### config.mk
export PLATFORM = asap7
export DESIGN_NAME = mul_div_unit
export DESIGN_NICKNAME = d
export VERILOG_FILES = /design/src/rtl/mul_div_unit_pkg.sv /design/src/rtl/mul_div_divider.sv /design/src/rtl/mul_div_unit.sv
export SDC_FILE = /design/constraint.sdc
export NUM_CORES = 2
export LEC_CHECK = 0
export BUFFER_PORTS_ARGS = -buffer_cell BUFx2_ASAP7_75t_R
export CAP_MARGIN = 40
export CORE_UTILIZATION = 40
export CORNER = WC
export CTS_BUF_LIST = BUFx8_ASAP7_75t_R
export CTS_CLUSTER_DIAMETER = 40
export DETAILED_ROUTE_END_ITERATION = 8
export GPL_TIMING_DRIVEN = 0
export PLACE_DENSITY = 0.58
export SLEW_MARGIN = 20
export SYNTH_ARGS = -nofsm -noshare
export SYNTH_HDL_FRONTEND = slang
export SYNTH_HIERARCHICAL = 1
export SYNTH_MINIMUM_KEEP_SIZE = 0
export SYNTH_SLANG_ARGS = --single-unit
### constraint.sdc
# times in ps, capacitances in fF
create_clock -name i_clk -period 1750 [get_ports i_clk]
set_input_delay 87.5 -clock i_clk [delete_from_list [all_inputs] [get_ports i_clk]]
set_output_delay 87.5 -clock i_clk [all_outputs]
set_load 1 [all_outputs]
### src/rtl/mul_div_unit_pkg.sv
// mul_div_unit_pkg: shared types and constants for the multiply/divide unit
// Contents: default widths, ROB tag type, funct3 op enum, FSM state encoding.
package mul_div_unit_pkg;

  localparam int MDU_XLEN      = 32;
  localparam int MDU_ROB_IDX_W = 5;

  typedef logic [MDU_ROB_IDX_W-1:0] rob_idx_t;

  typedef enum logic [2:0] {
    OP_MUL    = 3'd0,
    OP_MULH   = 3'd1,
    OP_MULHSU = 3'd2,
    OP_MULHU  = 3'd3,
    OP_DIV    = 3'd4,
    OP_DIVU   = 3'd5,
    OP_REM    = 3'd6,
    OP_REMU   = 3'd7
  } mul_div_op_t;

  typedef logic [1:0] mul_div_state_t;

  localparam mul_div_state_t S_IDLE = 2'd0;
  localparam mul_div_state_t S_MUL  = 2'd1;
  localparam mul_div_state_t S_DIV  = 2'd2;
  localparam mul_div_state_t S_DONE = 2'd3;

endpackage

### src/rtl/mul_div_divider.sv
// mul_div_divider: iterative restoring radix-2 divider on unsigned magnitudes
// Ports: clk_i/rst_i (sync, active-high), start_i loads operands, done_o is
// high for one cycle once quo_o/rem_o hold the XLEN-step result.
module mul_div_divider #(
  parameter int XLEN = 32
) (
  input  logic            clk_i,
  input  logic            rst_i,
  input  logic            start_i,
  input  logic [XLEN-1:0] dividend_i,
  input  logic [XLEN-1:0] divisor_i,
  output logic            done_o,
  output logic [XLEN-1:0] quo_o,
  output logic [XLEN-1:0] rem_o
);

  localparam int CW = $clog2(XLEN + 1);

  logic            busy_q;
  logic [CW-1:0]   cnt_q;
  logic [XLEN-1:0] quo_q, rem_q, div_q;
  logic [XLEN:0]   r_sh, diff;

  // quo_q doubles as the dividend shift register: its MSB feeds the partial remainder
  assign r_sh   = {rem_q, quo_q[XLEN-1]};
  assign diff   = r_sh - {1'b0, div_q};
  assign done_o = busy_q & (cnt_q == CW'(XLEN));
  assign quo_o  = quo_q;
  assign rem_o  = rem_q;

  always_ff @(posedge clk_i) begin
    if (rst_i) begin
      busy_q <= 1'b0;
      cnt_q  <= '0;
      quo_q  <= '0;
      rem_q  <= '0;
      div_q  <= '0;
    end else if (start_i) begin
      busy_q <= 1'b1;
      cnt_q  <= '0;
      quo_q  <= dividend_i;
      rem_q  <= '0;
      div_q  <= divisor_i;
    end else if (done_o) begin
      busy_q <= 1'b0;
    end else if (busy_q) begin
      cnt_q  <= cnt_q + 1'b1;
      rem_q  <= diff[XLEN] ? r_sh[XLEN-1:0] : diff[XLEN-1:0];
      quo_q  <= {quo_q[XLEN-2:0], ~diff[XLEN]};
    end
  end

endmodule

### src/rtl/mul_div_unit.sv
// mul_div_unit: multi-cycle RV M-extension multiply/divide unit on issue port 0
// Ports: i_clk, i_rst (sync active-high), i_flush (same effect as reset);
// issue side i_valid/i_op/i_src1/i_src2/i_rd/i_rob_idx with o_ready;
// writeback side o_wb_valid/o_wb_rd/o_wb_rob_idx/o_wb_data with i_wb_ready.
// Optional macro MUL_DIV_UNIT_EARLY_OUT_EN: trivial divides finish in 1 cycle.
module mul_div_unit
  import mul_div_unit_pkg::*;
#(
  parameter int XLEN        = MDU_XLEN,
  parameter int ROB_IDX_W   = MDU_ROB_IDX_W,
  parameter int MUL_LATENCY = 3
) (
  input  logic                 i_clk,
  input  logic                 i_rst,
  input  logic                 i_flush,
  input  logic                 i_valid,
  input  logic [2:0]           i_op,
  input  logic [XLEN-1:0]      i_src1,
  input  logic [XLEN-1:0]      i_src2,
  input  logic [4:0]           i_rd,
  input  logic [ROB_IDX_W-1:0] i_rob_idx,
  output logic                 o_ready,
  output logic                 o_wb_valid,
  output logic [4:0]           o_wb_rd,
  output logic [ROB_IDX_W-1:0] o_wb_rob_idx,
  output logic [XLEN-1:0]      o_wb_data,
  input  logic                 i_wb_ready
);

  logic                   rst, accept, div_start, div_done, early;
  logic                   in_sgn, q_neg_in, r_neg_in;
  logic                   fix_q, fix_d, q_neg_q, r_neg_q;
  mul_div_state_t         state_q, state_d;
  mul_div_op_t            op_q;
  logic [XLEN-1:0]        data_q, data_d, a_mag, b_mag, quo, rem;
  logic [XLEN-1:0]        mul_res, div_res, early_res;
  logic [4:0]             rd_q;
  logic [ROB_IDX_W-1:0]   rob_q;
  logic [2*XLEN-1:0]      mul_a, mul_b, prod_d, prod_q;
  logic [MUL_LATENCY-1:0] pipe_q, pipe_d;

  assign rst    = i_rst | i_flush;
  assign accept = i_valid & (state_q == S_IDLE);

  // Signed divide ops (DIV/REM) have funct3 bit 0 clear
  assign in_sgn   = ~i_op[0];
  assign a_mag    = (in_sgn & i_src1[XLEN-1]) ? -i_src1 : i_src1;
  assign b_mag    = (in_sgn & i_src2[XLEN-1]) ? -i_src2 : i_src2;
  // A zero divisor keeps the all-ones quotient unnegated
  assign q_neg_in = in_sgn & (i_src1[XLEN-1] ^ i_src2[XLEN-1]) & (|i_src2);
  assign r_neg_in = in_sgn & i_src1[XLEN-1];

  // src1 is signed for MUL/MULH/MULHSU, src2 only for MUL/MULH; the low 2*XLEN
  // bits of the extended product are exact for every sign combination
  assign mul_a  = {{XLEN{(i_op != 3'd3) & i_src1[XLEN-1]}}, i_src1};
  assign mul_b  = {{XLEN{~i_op[1] & i_src2[XLEN-1]}}, i_src2};
  assign prod_d = mul_a * mul_b;

  assign mul_res = (op_q == OP_MUL) ? prod_q[XLEN-1:0] : prod_q[2*XLEN-1:XLEN];
  assign div_res = op_q[1] ? (r_neg_q ? -rem : rem) : (q_neg_q ? -quo : quo);

`ifdef MUL_DIV_UNIT_EARLY_OUT_EN
  logic div0, ovf;
  assign div0      = ~|i_src2;
  assign ovf       = in_sgn & (i_src1 == {1'b1, {(XLEN-1){1'b0}}}) & (&i_src2);
  assign early     = i_op[2] & (div0 | ovf | (b_mag > a_mag));
  assign early_res = i_op[1] ? (ovf ? '0 : i_src1)
                   : div0 ? '1 : ovf ? {1'b1, {(XLEN-1){1'b0}}} : '0;
`else
  assign early     = 1'b0;
  assign early_res = '0;
`endif

  assign div_start = accept & i_op[2] & ~early;

  mul_div_divider #(.XLEN(XLEN)) u_div (
    .clk_i      (i_clk),
    .rst_i      (rst),
    .start_i    (div_start),
    .dividend_i (a_mag),
    .divisor_i  (b_mag),
    .done_o     (div_done),
    .quo_o      (quo),
    .rem_o      (rem)
  );

  // An early-out divide spends one cycle in DIV with fix_q already set, so its
  // result lands in DONE one cycle after accept; a full divide sets fix_q on the
  // divider's done pulse and uses that cycle for the sign fix-up
  always_comb begin
    state_d = (state_q == S_IDLE) ? (accept ? (i_op[2] ? S_DIV : S_MUL) : S_IDLE)
            : (state_q == S_MUL)  ? (pipe_q[MUL_LATENCY-1] ? S_DONE : S_MUL)
            : (state_q == S_DIV)  ? (fix_q ? S_DONE : S_DIV)
            : (i_wb_ready ? S_IDLE : S_DONE);
    data_d  = (accept & early) ? early_res
            : (state_q == S_MUL & pipe_q[MUL_LATENCY-1]) ? mul_res
            : (state_q == S_DIV & div_done) ? div_res
            : data_q;
    fix_d   = (accept & early) | (state_q == S_DIV & div_done);
    pipe_d  = accept ? (i_op[2] ? '0 : MUL_LATENCY'(1)) : pipe_q << 1;
  end

  always_ff @(posedge i_clk) begin
    if (rst) begin
      state_q <= S_IDLE;
      data_q  <= '0;
      fix_q   <= 1'b0;
      pipe_q  <= '0;
      op_q    <= OP_MUL;
      q_neg_q <= 1'b0;
      r_neg_q <= 1'b0;
      prod_q  <= '0;
      rd_q    <= '0;
      rob_q   <= '0;
    end else begin
      state_q <= state_d;
      data_q  <= data_d;
      fix_q   <= fix_d;
      pipe_q  <= pipe_d;
      if (accept) begin
        op_q    <= mul_div_op_t'(i_op);
        q_neg_q <= q_neg_in;
        r_neg_q <= r_neg_in;
        prod_q  <= prod_d;
        rd_q    <= i_rd;
        rob_q   <= i_rob_idx;
      end
    end
  end

  assign o_ready      = state_q == S_IDLE;
  assign o_wb_valid   = state_q == S_DONE;
  assign o_wb_rd      = rd_q;
  assign o_wb_rob_idx = rob_q;
  assign o_wb_data    = data_q;

endmodule

==> out/metrics.yaml <==
num_cts_buffers: 26
gp_congestion: 0.662
postRouteWirelength_mm: 25.2
synth_compound_gate_area_share_pct: 10.8
slew_viol_final: 0
slew_worst_pin_ps: 227
track_usage_pct: 14.1
source_to_sink_clock_delay_at_the_later_pin_of_the_worst_skew_pair_ps: 125
setup_viol: 0
detail_route.wl_per_cell_um: 3.19
final_net_count: 8595
postRouteAntennaNets: 0
die-width_um: 46.2
clock.fmax_mhz: 580
port-buffer-count: 92
synth_commonest_cells: "INVx1_ASAP7_75t_R, AND2x2_ASAP7_75t_R, FAx1_ASAP7_75t_R"
most_used_standard_cell_by_instance_count_after_synthesis: "INVx1_ASAP7_75t_R"
clk_pin_slew_worst_paths_ps: 23
initial_util_pct: 40.2
floorplan.die_area_mm2: 0.00214
gr-total-overflow: 0
first_global_vias: 53700
synth.distinct_cells: 47
yosysWarnings: 33
netlist_area_um2: 782
yosys.area.top_type: "FAx1_ASAP7_75t_R"
crit_path_top_delay_cell: "FAx1_ASAP7_75t_R"
route.vias.total: 59700
ys.flop_type: "DFFHQNx1_ASAP7_75t_R"
post-route-period-util_pct: 98.5
post_drt_via_cell_ratio: 7.54
maxSlewHeadroom_pct: 29.1
syn_area_per_cell_um2: 0.107
run_status: "complete, no violations"
min-delay-path-class: "input pin to register"
ffs_w_async_s_r_synth_pct: 0
synthCells: 7319
largest_family_of_logic_cells_by_synthesized_area: "adder cells"
worst_path_most_repeated_cell: "FAx1_ASAP7_75t_R"
synth_xor_xnor_area_share_pct: 12.0
die-height_um: 46.2
detail_route.first_pass.iterations: 4
cp_data_required_time_ps: 1851
seq_area_frac_synth_pct: 8.21
yosysTopAreaCellShare_pct: 26.9
hpwl_mm: 21.5
clock-sinks: 220
fin_setup_tns_ps: 0
yosys-top-cells-area: "FAx1_ASAP7_75t_R, AND2x2_ASAP7_75t_R, INVx1_ASAP7_75t_R"
synth_fa_ha_area_share_pct: 29.3
fp-row-count: 163
critical_path.max_fanout: 10
final_core_density_pct: 41.7
worst_clock_skew_ps: 8.82
synth_simple_gate_area_share_pct: 24.1
maximum_single_stage_delay_on_the_critical_path_ps: 145
capturing_element_type_of_the_critical_path: "register"
cap_viol_max_count: 0
critPathKind: "input pin to register"
rsz0062_at_grt: "true"
ios: 126
period_needed_ps: 1724
final-hold-violation-count: 0
clk_root_buffer_cell: "BUFx8_ASAP7_75t_R"
drt_iter0_markers: 1439
core-area_mm2: 0.00194
worst_path_arrival_ps: 1825
largest_net_degree_at_the_start_of_global_routing: 17
post_cts_hold_buffer_count: 0
fraction_of_final_layout_cells_with_drive_strength_greater_than_1_pct: 40.5
cts_tree: "done"
flow.area_growth_from_synthesis_pct: 3.76
global_route_wire_length_before_repair_mm: 35.9
mappedNetlistNets: 8430
timing.critical_path.from_type: "input pin"
drc: 0
synth-seq-cells: 220
htree_num_levels: 1
cts-root-to-sink-buffers: 3
antenna-diode-count: 0
[logic make-up (layout without fill, tap and decap cells)]
family / after synthesis / in the layout
buffers and inverters: 2465 / 2646
and+or+nand+nor: 2135 / 2135
AOI/OAI and AO/OA: 744 / 744
adders and majority gates: 1172 / 1172
xor gates and xnor gates: 583 / 583
DFF: 220 / 220
[metal layers]
metal  GRT usage, %  vias to the layer above  wire length [um]
M2             31.6                    34800              8340
M7           0.0617                        -                10
M5             3.24                       22               967
M6            0.378                        4                80
M1                -                    19500                 -
M4             6.03                      480              3910
M3             28.0                     4842             11900
[layout make-up]
cell class	instances	area (um2)
inverters	1988	87.4
flip-flops and latches	220	64.2
clock buffers	33	5.77
fillers	10400	1130
repair buffers	142	10.9
well taps	408	11.9
multi-input cells	4634	595
plain buffers	472	34.8
clock inverters	11	0.860
[final timing paths]
| kind | endpoint | slack (ps) | depth (start not counted) | startpoint |
|---|---|---|---|---|
| worst max-delay path | prod_q[57] | 26 | 31 | i_src1[2] |
| worst max register to register | o_wb_data[27] | 732 | 16 | u_div/rem_o[4] |
| worst min register to register | pipe_q[1] | 74 | 1 | pipe_q[0] |
| worst min-delay path | state_q[0] | 31 | 4 | i_wb_ready |
[stage by stage]
stage	instances	setup WS (ps)	hold WS, ps	instance area [um2]
finish	7908	26.4	31.4	811
global route	7908	-11.2	26.2	811
CTS	7882	0.266	27.7	809
detailed placement	7825	-172	73.8	801
global placement	7819	-216	73.1	801
floorplan	7319	0.632	71.7	782
[critical path, delay by kind of cell]
family                   cells  cell delay (ps)
buffers and inverters       12              602
AO/OA/AOI/OAI                3              167
XOR/XNOR                     1               67
AND/OR/NAND/NOR              8              340
adder cells (fa/ha/maj)      7              543
[what timing repair did]
| action | CTS | global route |
|---|---|---|
| resized for setup | 0 | 3 |
| pin swaps | 7 | 21 |
| endpoints found under the setup margin | 7 | 22 |
| setup buffers | 13 | 27 |
[flip-flops by register name, indices dropped and copies added, names as in the netlist, 5 cells and up]
name and cells:
o_wb_rd 5, o_wb_data 32, u_div/quo_o 32, u_div/cnt_q 6, u_div/div_q 32, prod_q 64
o_wb_rob_idx 5, u_div/rem_o 32
[cells in the final DEF, fill, tap and decap left out, types with 44 or more instances in the layout]
master,Yosys,final
AND2x2_ASAP7_75t_R,1194,1194
AND3x1_ASAP7_75t_R,148,148
AND4x1_ASAP7_75t_R,44,44
AO21x1_ASAP7_75t_R,198,198
AOI21x1_ASAP7_75t_R,60,60
BUFx2_ASAP7_75t_R,470,581
DFFHQNx1_ASAP7_75t_R,220,220
FAx1_ASAP7_75t_R,1029,1029
INVx1_ASAP7_75t_R,1971,1974
MAJx2_ASAP7_75t_R,143,143
NAND2x1_ASAP7_75t_R,257,254
NOR2x1_ASAP7_75t_R,156,156
OA211x2_ASAP7_75t_R,135,135
OA21x2_ASAP7_75t_R,160,160
OR2x2_ASAP7_75t_R,135,135
OR3x1_ASAP7_75t_R,163,163
XNOR2x2_ASAP7_75t_R,365,365
XOR2x2_ASAP7_75t_R,209,209
Power is left out: the tool's default activity adds up to more than one toggle a clock period on the data nets, which glitch-free logic cannot reach.
